===== src/rtl/alu_pkg.sv =====
// Op-code encoding and helpers shared by the ALU and the ALU sharing arbiter.
// Build option ALU_SHARE_ARB_RR_EN (round-robin ties) is consumed by alu_share_arb_grant2.
package alu_pkg;

    localparam int unsigned ALU_OP_W    = 4;
    localparam int unsigned ALU_SHAMT_W = 5;
    localparam int unsigned ALU_DATA_W  = 32;

    typedef logic [ALU_OP_W-1:0] alu_op_t;

    localparam alu_op_t ALU_ADD  = 4'd0;
    localparam alu_op_t ALU_SUB  = 4'd1;
    localparam alu_op_t ALU_SLL  = 4'd2;
    localparam alu_op_t ALU_SLT  = 4'd3;
    localparam alu_op_t ALU_SLTU = 4'd4;
    localparam alu_op_t ALU_XOR  = 4'd5;
    localparam alu_op_t ALU_SRL  = 4'd6;
    localparam alu_op_t ALU_SRA  = 4'd7;
    localparam alu_op_t ALU_OR   = 4'd8;
    localparam alu_op_t ALU_AND  = 4'd9;

    // Shift ops only consume the low ALU_SHAMT_W bits of the second operand.
    function automatic logic is_shift(input alu_op_t op);
        return (op == ALU_SLL) || (op == ALU_SRL) || (op == ALU_SRA);
    endfunction

    // Compare ops produce a single-bit result zero-extended to the data width.
    function automatic logic is_compare(input alu_op_t op);
        return (op == ALU_SLT) || (op == ALU_SLTU);
    endfunction

endpackage


===== src/rtl/alu.sv =====
// Team combinational 32-bit ALU; undefined op codes return zero.
module alu
    import alu_pkg::*;
(
    input  alu_op_t                 op,
    input  logic [ALU_DATA_W-1:0]   a,
    input  logic [ALU_DATA_W-1:0]   b,
    output logic [ALU_DATA_W-1:0]   result_c
);

    logic [ALU_SHAMT_W-1:0] shamt;
    logic                   lt_signed;
    logic                   lt_unsigned;

    assign shamt       = b[ALU_SHAMT_W-1:0];
    assign lt_signed   = $signed(a) < $signed(b);
    assign lt_unsigned = a < b;

    always_comb begin
        result_c = '0;
        case (op)
            ALU_ADD:  result_c = a + b;
            ALU_SUB:  result_c = a - b;
            ALU_SLL:  result_c = a << shamt;
            ALU_SLT:  result_c = ALU_DATA_W'(lt_signed);
            ALU_SLTU: result_c = ALU_DATA_W'(lt_unsigned);
            ALU_XOR:  result_c = a ^ b;
            ALU_SRL:  result_c = a >> shamt;
            ALU_SRA:  result_c = ALU_DATA_W'($signed(a) >>> shamt);
            ALU_OR:   result_c = a | b;
            ALU_AND:  result_c = a & b;
            default:  result_c = '0;
        endcase
    end

endmodule


===== src/rtl/alu_share_arb_grant2.sv =====
// Two-way grant: one-hot grant from eligibility. With ALU_SHARE_ARB_RR_EN defined,
// ties alternate via a last-granted pointer; otherwise port 0 always wins ties.
module alu_share_arb_grant2 (
`ifdef ALU_SHARE_ARB_RR_EN
    input  logic       clk,
    input  logic       rst,
`endif
    input  logic [1:0] elig,
    output logic [1:0] grant_c
);

`ifdef ALU_SHARE_ARB_RR_EN
    // last_port = 1 means port 1 was granted most recently, so port 0 wins the next tie.
    logic last_port;

    always_comb begin
        grant_c = elig;
        if (elig == 2'b11) begin
            grant_c = last_port ? 2'b01 : 2'b10;
        end
    end

    always_ff @(posedge clk or posedge rst) begin
        if (rst) begin
            last_port <= 1'b1;
        end else if (grant_c != 2'b00) begin
            last_port <= grant_c[1];
        end
    end
`else
    always_comb begin
        grant_c = elig;
        if (elig == 2'b11) begin
            grant_c = 2'b01;
        end
    end
`endif

endmodule


===== src/rtl/alu_share_arb.sv =====
// Time-shares one combinational ALU between two valid/ready requesters with a
// one-entry response slot per port. ALU_SHARE_ARB_RR_EN selects round-robin ties.
module alu_share_arb
    import alu_pkg::*;
#(
    parameter int unsigned TAG_W = 4
) (
    input  logic                    clk,
    input  logic                    rst,

    input  logic                    req0_valid,
    output logic                    req0_ready,
    input  logic [ALU_OP_W-1:0]     req0_op,
    input  logic [ALU_DATA_W-1:0]   req0_x,
    input  logic [ALU_DATA_W-1:0]   req0_y,
    input  logic [TAG_W-1:0]        req0_tag,

    input  logic                    req1_valid,
    output logic                    req1_ready,
    input  logic [ALU_OP_W-1:0]     req1_op,
    input  logic [ALU_DATA_W-1:0]   req1_x,
    input  logic [ALU_DATA_W-1:0]   req1_y,
    input  logic [TAG_W-1:0]        req1_tag,

    output logic                    rsp0_valid,
    input  logic                    rsp0_ready,
    output logic [ALU_DATA_W-1:0]   rsp0_data,
    output logic [TAG_W-1:0]        rsp0_tag,

    output logic                    rsp1_valid,
    input  logic                    rsp1_ready,
    output logic [ALU_DATA_W-1:0]   rsp1_data,
    output logic [TAG_W-1:0]        rsp1_tag
);

    logic [1:0]            elig;
    logic [1:0]            grant;
    logic [1:0]            rsp_rdy;
    logic [1:0]            slot_v;
    logic [ALU_DATA_W-1:0] slot_d [2];
    logic [TAG_W-1:0]      slot_t [2];

    alu_op_t               sel_op;
    logic [ALU_DATA_W-1:0] sel_x;
    logic [ALU_DATA_W-1:0] sel_y;
    logic [TAG_W-1:0]      sel_tag;
    logic [ALU_DATA_W-1:0] alu_y;
    logic [ALU_DATA_W-1:0] alu_res;

    assign rsp_rdy = {rsp1_ready, rsp0_ready};

    // A port may issue when its slot is empty or is being drained this cycle.
    assign elig[0] = !rst && req0_valid && (!slot_v[0] || rsp_rdy[0]);
    assign elig[1] = !rst && req1_valid && (!slot_v[1] || rsp_rdy[1]);

    alu_share_arb_grant2 u_grant (
`ifdef ALU_SHARE_ARB_RR_EN
        .clk     (clk),
        .rst     (rst),
`endif
        .elig    (elig),
        .grant_c (grant)
    );

    assign req0_ready = grant[0];
    assign req1_ready = grant[1];

    // Operand steering into the shared ALU; port 0 is the idle default.
    always_comb begin
        sel_op  = alu_op_t'(req0_op);
        sel_x   = req0_x;
        sel_y   = req0_y;
        sel_tag = req0_tag;
        if (grant[1]) begin
            sel_op  = alu_op_t'(req1_op);
            sel_x   = req1_x;
            sel_y   = req1_y;
            sel_tag = req1_tag;
        end
    end

    assign alu_y = is_shift(sel_op) ? ALU_DATA_W'(sel_y[ALU_SHAMT_W-1:0]) : sel_y;

    alu u_alu (
        .op       (sel_op),
        .a        (sel_x),
        .b        (alu_y),
        .result_c (alu_res)
    );

    // Response slots: a refill wins over a same-cycle drain so valid stays high.
    always_ff @(posedge clk or posedge rst) begin
        if (rst) begin
            slot_v <= 2'b00;
            for (int n = 0; n < 2; n++) begin
                slot_d[n] <= '0;
                slot_t[n] <= '0;
            end
        end else begin
            for (int n = 0; n < 2; n++) begin
                if (grant[n]) begin
                    slot_v[n] <= 1'b1;
                    slot_d[n] <= alu_res;
                    slot_t[n] <= sel_tag;
                end else if (slot_v[n] && rsp_rdy[n]) begin
                    slot_v[n] <= 1'b0;
                end
            end
        end
    end

    assign rsp0_valid = slot_v[0];
    assign rsp0_data  = slot_d[0];
    assign rsp0_tag   = slot_t[0];
    assign rsp1_valid = slot_v[1];
    assign rsp1_data  = slot_d[1];
    assign rsp1_tag   = slot_t[1];

endmodule


===== config.mk =====
export PLATFORM = asap7
export DESIGN_NAME = alu_share_arb
export DESIGN_NICKNAME = d
export VERILOG_FILES = /design/src/rtl/alu_pkg.sv /design/src/rtl/alu.sv /design/src/rtl/alu_share_arb_grant2.sv /design/src/rtl/alu_share_arb.sv
export SDC_FILE = /design/constraint.sdc
export NUM_CORES = 1
export LEC_CHECK = 0
export BUFFER_PORTS_ARGS = -buffer_cell BUFx2_ASAP7_75t_R
export CORE_MARGIN = 1.5
export CORE_UTILIZATION = 40
export CORNER = BC
export DETAILED_ROUTE_END_ITERATION = 6
export PLACE_DENSITY_LB_ADDON = 0.05
export SLEW_MARGIN = 10
export SYNTH_ARGS = -nofsm -noshare
export SYNTH_HDL_FRONTEND = slang
export SYNTH_SLANG_ARGS = --single-unit

===== constraint.sdc =====
# times in ps, capacitances in fF
create_clock -name clk -period 660 [get_ports clk]
set_clock_uncertainty 20 [all_clocks]
set_input_delay 66 -clock clk [delete_from_list [all_inputs] [get_ports clk]]
set_output_delay 66 -clock clk [all_outputs]
set_load 10 [all_outputs]

# Yosys cells after proc, flatten, opt, wreduce, memory -nomap -nowiden
# Cells that the tools add are included.
classes:
  div_mod_pow: 0
  mul: 0
  reduce_logical: 16
  eq_ne: 10
  n_addsub: 2
  n_mux: 11
  order_cmp: 2
  n_shift: 3
  bitwise: 3
ops:
  columns: ["op", "n"]
  rows:
  - ["one-hot mux 32 bit (10 select lines)", 1]
  - ["two-way mux 32 bit", 3]
  - ["< comparator 32 bit", 2]
  - ["adder 32 bit", 1]
  - ["AND 32 bit", 1]
  - ["OR 32 bit", 1]
  - ["<< shifter 32 x 5 -> 32 bit", 1]
  - [">> shifter 32 x 5 -> 32 bit", 1]
  - [">>> shifter 32 x 5 -> 32 bit", 1]
  - ["subtractor 32 bit", 1]
  - ["XOR 32 bit", 1]
  - ["== test 4 x 3 -> 1 bit (second input constant)", 4]
  - ["== test 4 x 2 -> 1 bit (second input constant)", 2]
  - ["== test 4 bit (second input constant)", 2]
  - ["two-way mux 4 bit", 2]
  - ["logical AND 1 bit", 6]
  - ["== test 4 x 1 -> 1 bit (second input constant)", 1]
  - ["zero test 4 bit", 1]
  - ["logical OR 1 bit", 4]
  - ["two-way mux 1 bit", 4]
  - ["nonzero test 2 bit", 2]
  - ["zero test 1 bit", 3]
  - ["== test 2 bit (second input constant)", 1]
  - ["two-way mux 2 bit", 1]
totals:
  latchBits: 0
  mem_bits_rw: 0
  inputBits: 150
  out_inout_bits: 76
  romBits: 0
  ff_bits: 74
  memories: 0

# Logic depth before layout (Yosys ltp)
# Gate-level depths: netlist of the first run.
depth:
  ltp_word: 12
  mapped_depth: 19
  mapped_depth_nobuf: 16

# Hierarchy
# Synthesis of the first run repeated with hierarchy kept, for this count alone.
hier_totals:
  cells_unflattened: 2004
  area_unflattened_um2: 214.122
modules_own_cells:
  columns: ["mod", "cells_per_inst", "n_inst", "area_each_um2"]
  rows:
  - ["alu", 1459, 1, 147.025]
  - ["alu_share_arb", 542, 1, 66.820]
  - ["alu_share_arb_grant2", 3, 1, 0.277]

# Worst setup path before layout of the first run
# No wires, ideal clock.
synth_path:
  path_type: "input to register"
  startpoint: "in rst"
  endpoint: "reg slot_d, in the netlist rsp1_data[12]"
  setup_slack_ps: 88.3
  cell_stages: 18
  arrival_time_ps: 537.1
  path_cell_list: "INVx2 OA211x2 BUFx3 BUFx3 BUFx2 AND3x1 AO221x1 INVx1 FAx1 OA211x2 OA221x2 OA22x2 OA211x2 OR3x1 OA21x2 XOR2x2 AO221x1 OA21x2"
synth_via:
  elab_chain_len: 12
  elab_cells_between_ends: 32
  classes_between: "2 x add/sub; 10 x eq/ne; 3 x shift; 6 x mux; 3 x bitwise; 8 x reduce/logical"
synth_rtl:
  columns: ["element", "line", "rtl"]
  rows:
  - ["from (decl)", "alu_share_arb.sv:9", "input logic rst,"]
  - ["zero test 1 bit (no line) (*)", null, null]
  - ["logical AND 1 bit, on equally long branches (2 in series)", "alu_share_arb.sv:53, alu_share_arb.sv:54", null]
  - ["== test 2 bit", "alu_share_arb_grant2.sv:33", "if (elig == 2'b11) begin"]
  - ["two-way mux 2 bit (*)", "alu_share_arb_grant2.sv:33", null]
  - ["two-way mux 4 bit", "alu_share_arb.sv:74", "if (grant[1]) begin"]
  - ["== test 4 x 2 -> 1 bit or == test 4 x 3 -> 1 bit (tied branches)", "alu_pkg.sv:24, alu.sv:21", null]
  - ["logical OR 1 bit (2 in series)", "alu_pkg.sv:24", "return (op == ALU_SLL) || (op == ALU_SRL) || (op == ALU_SRA);"]
  - ["two-way mux 32 bit", "alu_share_arb.sv:82", "assign alu_y = is_shift(sel_op) ? ALU_DATA_W'(sel_y[ALU_SHAMT_W-1:0]) : sel_y;"]
  - ["subtractor 32 bit (tied with other cells)", "alu.sv:23", "ALU_SUB: result_c = a - b;"]
  - ["one-hot mux 32 bit (10 select lines)", "alu.sv:21", "case (op)"]
  - ["to (signal, indexed assignment)", "alu_share_arb.sv:103", "slot_d[n] <= alu_res;"]
  - ["to (decl)", "alu_share_arb.sv:40", "logic [ALU_DATA_W-1:0] slot_d [2];"]
# Every way passes the cells marked *; elsewhere a longest branch is shown, timed or not.
# A chain may end at the register's enable or synchronous reset.

# Worst setup path in the final report of the first run
layout_path:
  startpoint: "reg slot_v[1]"
  endpoint: "reg slot_d, in the netlist rsp1_data[31]"
layout_via:
  elab_chain_len: 12
  elab_cells_between_ends: 30
  classes_between: "2 x add/sub; 10 x eq/ne; 3 x shift; 6 x mux; 3 x bitwise; 6 x reduce/logical"
layout_rtl:
  columns: ["element", "line", "rtl"]
  rows:
  - ["from (decl)", "alu_share_arb.sv:39", "logic [1:0] slot_v;"]
  - ["from (signal assigned)", "alu_share_arb.sv:94", "slot_v <= 2'b00;"]
  - ["from (signal, indexed assignment)", "alu_share_arb.sv:102", "slot_v[n] <= 1'b1;"]
  - ["from (signal, indexed assignment)", "alu_share_arb.sv:106", "slot_v[n] <= 1'b0;"]
  - ["zero test 1 bit (*)", "alu_share_arb.sv:54", "assign elig[1] = !rst && req1_valid && (!slot_v[1] || rsp_rdy[1]);"]
  - ["logical OR 1 bit (*)", "alu_share_arb.sv:54", null]
  - ["logical AND 1 bit (*)", "alu_share_arb.sv:54", null]
  - ["== test 2 bit", "alu_share_arb_grant2.sv:33", null]
  - ["two-way mux 2 bit (*)", "alu_share_arb_grant2.sv:33", null]
  - ["two-way mux 4 bit", "alu_share_arb.sv:74", null]
  - ["== test 4 x 2 -> 1 bit or == test 4 x 3 -> 1 bit (tied branches)", "alu_pkg.sv:24, alu.sv:21", null]
  - ["logical OR 1 bit (2 in series)", "alu_pkg.sv:24", null]
  - ["two-way mux 32 bit", "alu_share_arb.sv:82", null]
  - ["subtractor 32 bit (tied with other cells)", "alu.sv:23", null]
  - ["one-hot mux 32 bit (10 select lines)", "alu.sv:21", null]
# Marked as above.

==> metrics.txt, run 1 <==
outcome=finished, final reports clean; Vert. Die Dim=28.4 um; critical-path maximum fanout=116; post-placement setup slack=75.0 ps; largest cells by area after synthesis=DFFASRHQNx1_ASAP7_75t_R, OA211x2_ASAP7_75t_R, OA21x2_ASAP7_75t_R, AO21x1_ASAP7_75t_R, AO221x1_ASAP7_75t_R; type of element launching the critical path=register; most numerous cell in the Yosys netlist=AO21x1_ASAP7_75t_R; number of clock sinks=74; post-detailed-route wirelength per cell=4.18 um; total count of hold-check failures in the final report=0; starting density of the core=40.5%; hold_buf cts=0; maximum number of pins on one net before global-route repair=117; RSZ-0062 raised after global routing=no; Avg Vias per Cell=9.98; placeable core area=636 um2; power density normalized to cell area=5770 mW/mm2; mean post-synth cell area=0.111 um2; CTS tree=built; measured slew at the worst slew-check pin=245 ps; number of buffers created by CTS=9; via count=27100; class of the most critical setup path=register to register; count of different cell masters after synthesis=52; post-synthesis cell count=2326; full die area=805 um2; worst voltage drop across the vdd grid=2.49 mV; largest buffer count on any clock path=2; area of the mapped netlist=258 um2; clock latency reported for the late side of the worst-skew pair=41 ps; First-pass DRT Iterations=5; Arr. time, crit path=642 ps; # nets final=2634; cells resized by post-CTS repair=0; Critical Path Sink Type=register; cell at the root of the clock tree=BUFx8_ASAP7_75t_R; worst endpoint required time=668 ps; fraction of layout cells with a size suffix above 1=40.1%; final worst setup slack=26.4 ps; Congestion Overflow GR=0; clock slew at reported path FFs=12 ps; share of Yosys cell area claimed by the top area cell type=10.9%; total negative slack=0 ps; Post-CTS Setup Bufs=0; Final Critical Period=634 ps; total of max-cap violations=0; core occupancy in the finished layout=43.3%; GR Util All Layers=16.1%; largest area contributor in the synthesized netlist=DFFASRHQNx1_ASAP7_75t_R; Leak=0.169 uW; Port Buffers=225; Detail Placement HPWL=9150 um; Final setup violation count=0; Die W=28.4 um; max-slew violations=0; drt drc=0; synth cell count leaders=AO21x1_ASAP7_75t_R, OA211x2_ASAP7_75t_R, OA21x2_ASAP7_75t_R, AND2x2_ASAP7_75t_R, INVx1_ASAP7_75t_R; remaining max-slew budget at the tightest pin=23.3%; flip-flop and latch count after synthesis=74; via count of the first global-routing pass=22000; worst hold path type=input port to register; ys flop type=DFFASRHQNx1_ASAP7_75t_R; Yosys warning count=1; global-route wire length before repair=15400 um; Ports=226; Std-Cell Rows=93; sequential share of the synthesized area=10.9%; H-Tree Level Count=3; antenna cells=0; share of synthesized flip-flops with an asynchronous set or reset=100%; Final Hold Slack=18.7 ps; share of the cycle needed by the critical path after routing=96.0%; Max Freq=1580 MHz; detailed router's first-iteration violation count=956; antenna violation net count after detailed routing=0; final routed wirelength across all metal layers=11400 um; weighted congestion at the end of routability-driven global placement=0.698; Synth-to-Final Area Change=6.89%
[report_power, final]
group	internal (uW)	switching [uW]
combinational	476	730
clock	87.9	70.0
sequential	204	19.8
[cell type report]
cell class | instances | area, um2
tie | 74 | 3.24
clock inverter | 4 | 0.379
tap | 233 | 6.79
inverter | 155 | 6.85
clock buffer | 12 | 2.11
sequential | 74 | 28.1
fill | 3560 | 361
multi-input combinational | 1903 | 207
timing repair buffer | 265 | 21.0
[worst max-delay path, stage by stage, from the launching register on]
cell and delay (ps):
DFFASRHQNx1_ASAP7_75t_R 47, NOR2x1_ASAP7_75t_R 14, OR3x4_ASAP7_75t_R 43, BUFx24_ASAP7_75t_R 48
OR3x1_ASAP7_75t_R 57, OA211x2_ASAP7_75t_R 34, AO221x1_ASAP7_75t_R 53, OR4x2_ASAP7_75t_R 54
OR2x2_ASAP7_75t_R 20, OR4x1_ASAP7_75t_R 30, AO21x1_ASAP7_75t_R 23, NAND3x1_ASAP7_75t_R 15
AND3x1_ASAP7_75t_R 24, OA31x2_ASAP7_75t_R 22
[flip-flops by register name, summed over array words and instances, names as in the netlist]
| name | count |
|---|---|
| rsp0_tag | 4 |
| rsp1_tag | 4 |
| slot_v | 2 |
| rsp1_data | 32 |
| rsp0_data | 32 |
[metrics by stage]
stage | area, um2 | std cells | power (uW)
after floorplan | 261 | 2399 | 1200
after global placement | 273 | 2703 | 1410
after detailed placement | 273 | 2703 | 1410
after CTS | 275 | 2719 | 1570
after global routing | 275 | 2720 | 1620
final | 275 | 2720 | 1590
[per-layer routing]
| metal | track usage, % | wire, um | part of all wire (%) |
|---|---|---|---|
| M3 | 29.7 | 4990 | 44 |
| M6 | 0.130 | 10 | 0.088 |
| M7 | 0.160 | 13 | 0.11 |
| M4 | 7.28 | 1830 | 16 |
| M2 | 37.3 | 4010 | 35 |
| M5 | 4.40 | 514 | 4.5 |
[cell families after synthesis]
family	count (synthesis)	synth area share, %
XOR/XNOR	40	2.50
flip-flops	74	10.9
adder cells (fa/ha/maj)	31	1.64
other	1	0.0170
buffers and inverters	348	8.78
AO/OA/AOI/OAI	997	46.3
AND/OR/NAND/NOR	835	29.9
[cells in the final DEF (no fill, tap or decap), types with 29 or more instances in the layout]
master                   count
OR2x2_ASAP7_75t_R           49
AO221x1_ASAP7_75t_R        112
OA211x2_ASAP7_75t_R        188
NAND2x1_ASAP7_75t_R        151
INVx1_ASAP7_75t_R          152
OA21x2_ASAP7_75t_R         179
AO21x1_ASAP7_75t_R         208
AOI21x1_ASAP7_75t_R         62
AND4x1_ASAP7_75t_R          56
AND3x1_ASAP7_75t_R         105
OAI21x1_ASAP7_75t_R         86
BUFx3_ASAP7_75t_R           29
BUFx2_ASAP7_75t_R          226
TIEHIx1_ASAP7_75t_R         74
OR4x1_ASAP7_75t_R           70
AND2x2_ASAP7_75t_R         174
DFFASRHQNx1_ASAP7_75t_R     74
OR3x1_ASAP7_75t_R          138
NOR2x1_ASAP7_75t_R          44
MAJx2_ASAP7_75t_R           29
[final timing paths]
path | start | to | slack, ps | cells after the start
worst max-delay path | slot_v[1]$_DFFE_PP0P_ | rsp1_data[31]$_DFFE_PP0P_ | 26 | 13
worst min-delay path | req0_valid | slot_v[0]$_DFFE_PP0P_ | 19 | 2
worst max register to register | slot_v[1]$_DFFE_PP0P_ | rsp1_data[31]$_DFFE_PP0P_ | 26 | 13
worst min register to register | rsp0_tag[1]$_DFFE_PP0P_ | rsp0_tag[1]$_DFFE_PP0P_ | 28 | 2
max in group asynchronous | rst | rsp0_data[13]$_DFFE_PP0P_ | 551 | 3
min in group asynchronous | rst | rsp0_tag[0]$_DFFE_PP0P_ | 28 | 3
No activity file was read; power rests on OpenSTA's default activity.
==> run 2, diff against run 1 <==
--- a/config.mk
+++ b/config.mk
@@ -10,6 +10,7 @@
 export CORE_UTILIZATION = 40
 export CORNER = BC
 export DETAILED_ROUTE_END_ITERATION = 6
+export MAX_ROUTING_LAYER = M5
 export PLACE_DENSITY_LB_ADDON = 0.05
 export SLEW_MARGIN = 10
 export SYNTH_ARGS = -nofsm -noshare
==> run 2 against run 1 <==
Global-route usage is 4.9 points higher; die area unchanged; cell count is essentially flat.
==> metrics.txt, run 2 (synthesized netlist as in run 1, its figures left out) <==
placeable core area=636 um2; Std-Cell Rows=93; grt M2 use=37.4%; H-Tree Level Count=3; total count of hold-check failures in the final report=0; RSZ-0062 raised after global routing=no; type of element launching the critical path=register; via count=26900; Clk network pwr share=9.7%; Hold EP=slot_v[0]$_DFFE_PP0P_; number of cells on the worst reg-to-reg path=13; share of the cycle needed by the critical path after routing=97.8%; Arr. time, crit path=654 ps; final routed wirelength across all metal layers=11400 um; total negative slack=0 ps; antenna cells=0; leading cell types in the layout, fill and taps excluded=BUFx2_ASAP7_75t_R, AO21x1_ASAP7_75t_R, OA211x2_ASAP7_75t_R; total placed cells including tap cells=2703; global-route wire length before repair=15400 um; M4 routing resource usage after global routing=7.31%; portion of total power attributed to sequential cells=14.1%; detailed router's first-iteration violation count=923; number of buffers created by CTS=9; Net Switching=817 uW; post-placement setup slack=78.9 ps; remaining max-slew budget at the tightest pin=7.41%; Post-CTS Setup Bufs=0; Die W=28.4 um; Leak=0.168 uW; full die area=805 um2; Vert. Die Dim=28.4 um; internal power contribution=765 uW; max-slew violations=0; startpoint of the most critical register-to-register path=slot_v[1]$_DFFE_PP0P_; worst endpoint required time=668 ps; class of the most critical setup path=register to register; Port Buffers=225; worst voltage drop across the vdd grid=2.08 mV; largest buffer count on any clock path=2; Congestion Overflow GR=0; Ports=226; weighted congestion at the end of routability-driven global placement=0.800; hold_buf cts=0; non-filler cells, final=2719; Final Critical Period=645 ps; fraction of layout cells with a size suffix above 1=40.1%; total of max-cap violations=0; Synth-to-Final Area Change=6.73%; measured slew at the worst slew-check pin=296 ps; number of clock sinks=74; cell at the root of the clock tree=BUFx8_ASAP7_75t_R; maximum number of pins on one net before global-route repair=117; drt drc=0; post-detailed-route wirelength per cell=4.19 um; crit path from=slot_v[1]$_DFFE_PP0P_; via count of the first global-routing pass=22100; Final Hold Slack=18.0 ps; setup slack of the most critical reg-to-reg path=15 ps; M3 Track Usage GR=30.0%; outcome=finished, final reports clean; clock latency reported for the late side of the worst-skew pair=42 ps; CTS tree=built; cells resized by post-CTS repair=0; Final setup violation count=0; leading cell type in the layout, fill and taps excluded=BUFx2_ASAP7_75t_R; critical-path maximum fanout=116; Critical Path Sink Type=register; antenna violation net count after detailed routing=0; clock slew at reported path FFs=12 ps; start point of the worst hold path=req0_valid; most heavily used metal layer in global routing=M2; Detail Placement HPWL=9180 um; First-pass DRT Iterations=5; Logic pwr share=76.2%; core occupancy in the finished layout=43.2%; final worst setup slack=14.6 ps; worst r2r dst=rsp1_data[31]$_DFFE_PP0P_; number of instances on the worst hold path=2; worst hold path type=input port to register; GR Util All Layers=21.0%; Switching Fraction=51.6%; Max Freq=1550 MHz; starting density of the core=40.5%; Avg Vias per Cell=9.90; power density normalized to cell area=5760 mW/mm2; # nets final=2633
run 2: changes by cell type in the layout (fill, tap and decap cells not counted):
cell                 delta
BUFx2_ASAP7_75t_R       -1
BUFx3_ASAP7_75t_R       +1
INVx4_ASAP7_75t_R       -1
BUFx16f_ASAP7_75t_R     -1
INVx5_ASAP7_75t_R       -1
BUFx6f_ASAP7_75t_R      -1
INVx3_ASAP7_75t_R       +3
run 2: worst max-delay path: stages, from the launching register on:
cell and delay, ps:
DFFASRHQNx1_ASAP7_75t_R 47, NOR2x1_ASAP7_75t_R 14, OR3x4_ASAP7_75t_R 45, BUFx24_ASAP7_75t_R 44
OR3x1_ASAP7_75t_R 61, OA211x2_ASAP7_75t_R 34, AO221x1_ASAP7_75t_R 53, OR4x2_ASAP7_75t_R 53
OR2x2_ASAP7_75t_R 20, OR4x1_ASAP7_75t_R 29, AO21x1_ASAP7_75t_R 23, NAND3x1_ASAP7_75t_R 16
AND3x1_ASAP7_75t_R 23, OA31x2_ASAP7_75t_R 22
run 2: cell type report:
| class | instances | area (um2) |
|---|---|---|
| clock buffers | 11 | 2.04 |
| clock inverters | 5 | 0.408 |
| fillers | 3584 | 361 |
| inverters | 155 | 6.85 |
| multi-input cells | 1903 | 207 |
| flip-flops and latches | 74 | 28.1 |
| well taps | 233 | 6.79 |
| tie cells | 74 | 3.24 |
| repair buffers | 264 | 20.6 |
run 2: worst max-delay path by stage:
stage	slack, ps	to
after floorplan	88	rsp1_data[12]$_DFFE_PP0P_
after global placement	83	rsp1_data[31]$_DFFE_PP0P_
after detailed placement	79	rsp1_data[31]$_DFFE_PP0P_
after CTS	105	rsp1_data[31]$_DFFE_PP0P_
after global routing	45	rsp1_data[31]$_DFFE_PP0P_
final	15	rsp1_data[31]$_DFFE_PP0P_
run 2: power groups by stage:
stage	logic (uW)	clock network (uW)	registers, uW
2_1_floorplan	976	0	224
3_3_place_gp	1180	0	227
3_5_place_dp	1180	0	228
4_1_cts	1190	157	224
5_1_grt	1230	162	226
6_report	1210	154	224
run 2: routing by layer:
layer	routed length, um	share of wire [%]
M5	497	4.4
M7	0	0
M6	0	0
M2	4080	36
M3	4990	44
M4	1810	16
run 2: per-stage QoR:
step                power, uW  area, um2
floorplan                1200        261
finish                   1580        275
global route             1620        275
CTS                      1570        275
global placement         1410        272
detailed placement       1410        272
==> run 3, diff against run 2 <==
--- a/config.mk
+++ b/config.mk
@@ -6,12 +6,13 @@
 export NUM_CORES = 1
 export LEC_CHECK = 0
 export BUFFER_PORTS_ARGS = -buffer_cell BUFx2_ASAP7_75t_R
+export CORE_ASPECT_RATIO = 1.4
 export CORE_MARGIN = 1.5
 export CORE_UTILIZATION = 40
 export CORNER = BC
 export DETAILED_ROUTE_END_ITERATION = 6
 export MAX_ROUTING_LAYER = M5
-export PLACE_DENSITY_LB_ADDON = 0.05
+export PLACE_DENSITY = 0.58
 export SLEW_MARGIN = 10
 export SYNTH_ARGS = -nofsm -noshare
 export SYNTH_HDL_FRONTEND = slang
==> run 3 against run 2 <==
Global-route usage down 1.4 points; first-iteration DRC count up 11%; register-to-register slack better by 56 ps; core utilization up 0.082 points; maximum frequency up 9.4%; non-clock buffer count down 1; sequential share of layout area about the same; sequential cell count unchanged; critical path depth up 3; largest cell class unchanged; highest routed layer unchanged.
==> metrics.txt, run 3 (synthesized netlist as in run 1, its figures left out) <==
outcome=finished, final reports clean; critical-path cell list=NOR2x1 -> OR3x2 -> BUFx6f -> NAND2x1 -> BUFx3 -> INVx1 -> BUFx6f -> AO21x1 -> AND2x2 -> AO32x1 -> OR2x2 -> AO221x1 -> OR4x1 -> AO21x1 -> OR2x2 -> OA22x2; remaining max-slew budget at the tightest pin=41.1%; post-route standard cell area excluding fillers=275 um2; maximum number of pins on one net before global-route repair=76; class of the most critical setup path=register to register; number of cells on the worst reg-to-reg path=16; portion of total power attributed to sequential cells=13.8%; placed cell areas=272 um2; cells resized by post-CTS repair=0; Vert. Die Dim=33.0 um; global-route wire length before repair=14700 um; via count=26600; Std-Cell Rows=110; starting density of the core=40.6%; leading cell type in the layout, fill and taps excluded=BUFx2_ASAP7_75t_R; non-filler cells, final=2705; critical-path maximum fanout=53; total negative slack=0 ps; critical path's largest stage delay=66 ps; measured slew at the worst slew-check pin=189 ps; post-layout total power=1630 uW; cell at the root of the clock tree=BUFx8_ASAP7_75t_R; leading cell types in the layout, fill and taps excluded=BUFx2_ASAP7_75t_R, AO21x1_ASAP7_75t_R, OA211x2_ASAP7_75t_R; Avg Vias per Cell=9.83; Logic pwr share=73.3%; full die area=807 um2; First-pass DRT Iterations=5; detailed router's first-iteration violation count=1027; drt drc=0; worst hold path type=input port to register; max-slew violations=0; antenna cells=0; share of the cycle needed by the critical path after routing=89.4%; Arr. time, crit path=609 ps; Ports=226; # nets final=2632; number of instances on the worst hold path=2; clock slew at reported path FFs=9 ps; antenna violation net count after detailed routing=0; weighted congestion at the end of routability-driven global placement=0.798; Final setup violation count=0; clock latency reported for the late side of the worst-skew pair=45 ps; worst voltage drop across the vdd grid=4.67 mV; post-detailed-route wirelength per cell=3.93 um; Synth-to-Final Area Change=6.79%; total placed cells including tap cells=2689; Die W=24.4 um; setup slack of the most critical reg-to-reg path=70 ps; worst r2r dst=rsp0_data[26]$_DFFE_PP0P_; Post-CTS Setup Bufs=0; hold_buf cts=0; H-Tree Level Count=3; internal power contribution=810 uW; RSZ-0062 raised after global routing=no; number of buffers created by CTS=9; Final Critical Period=590 ps; Switching Fraction=50.2%; startpoint of the most critical register-to-register path=slot_v[0]$_DFFE_PP0P_; total of max-cap violations=0; Hold EP=slot_v[0]$_DFFE_PP0P_; start point of the worst hold path=req0_valid; via count of the first global-routing pass=22100; Clk network pwr share=12.9%; Net Switching=817 uW; Port Buffers=225; power density normalized to cell area=5910 mW/mm2; type of element launching the critical path=register; worst endpoint required time=680 ps; Max Freq=1700 MHz; final routed wirelength across all metal layers=10600 um; Critical Path Sink Type=register; Detail Placement HPWL=8730 um; fraction of layout cells with a size suffix above 1=40.1%; placeable core area=635 um2; total count of hold-check failures in the final report=0; CTS tree=built; number of clock sinks=74; largest buffer count on any clock path=2; Leak=0.168 uW; GR Util All Layers=19.6%; Congestion Overflow GR=0; slowest stage cell on the critical path=AO21x1_ASAP7_75t_R
-- run 3: cell count changes in the layout (fill, tap and decap cells not counted), sizes merged --
cell | previous run | this run
BUF | 275 | 274
-- run 3: cell type report --
class / count / area (um2)
Clock inverter: 5 / 0.437
Multi-Input combinational cell: 1903 / 207
Tie cell: 74 / 3.24
Clock buffer: 11 / 3.05
Inverter: 155 / 6.85
Tap cell: 220 / 6.42
Timing Repair Buffer: 263 / 20.1
Sequential cell: 74 / 28.1
Fill cell: 3378 / 360
-- run 3: critical path: cells and delay by family (launching register included) --
family	cells	cell delay, ps
AO/OA/AOI/OAI	5	167
buffers and inverters	4	99
flip-flops	1	44
AND/OR/NAND/NOR	7	179
-- run 3: how the worst max path moves through the flow --
stage	startpoint	depth (start not counted)	end	slack, ps
after floorplan	rst	18	rsp1_data[12]$_DFFE_PP0P_	88
after global placement	rsp0_ready	16	rsp1_data[25]$_DFFE_PP0P_	86
after detailed placement	rsp0_ready	17	rsp0_data[26]$_DFFE_PP0P_	76
after CTS	slot_v[0]$_DFFE_PP0P_	16	rsp0_data[26]$_DFFE_PP0P_	107
after global routing	slot_v[0]$_DFFE_PP0P_	16	rsp0_data[26]$_DFFE_PP0P_	70
final	slot_v[0]$_DFFE_PP0P_	16	rsp0_data[26]$_DFFE_PP0P_	70
-- run 3: power by group through the flow --
stage               Clock [uW]  Combinational, uW  Sequential, uW
floorplan                    0                976             224
global placement             0               1170             226
detailed placement           0               1170             227
CTS                        213               1170             224
global route               219               1220             226
finish                     210               1190             224
-- run 3: metal layers --
| metal | GRT usage [%] | vias up | wire length [um] |
|---|---|---|---|
| M7 | - | - | 0 |
| M6 | - | 0 | 0 |
| M5 | 5.36 | 0 | 655 |
| M4 | 3.14 | 384 | 1410 |
| M3 | 31.6 | 2807 | 5150 |
| M2 | 32.8 | 14300 | 3430 |
| M1 | - | 9114 | - |
-- run 3: stage by stage --
step	util, %	setup slack [ps]	hold slack, ps
detailed placement	42.8	76.4	27.6
global placement	42.8	86.2	27.6
floorplan	-	88.3	26.9
global route	43.3	69.9	13.8
finish	43.3	70.1	15.4
CTS	43.3	107	14.7
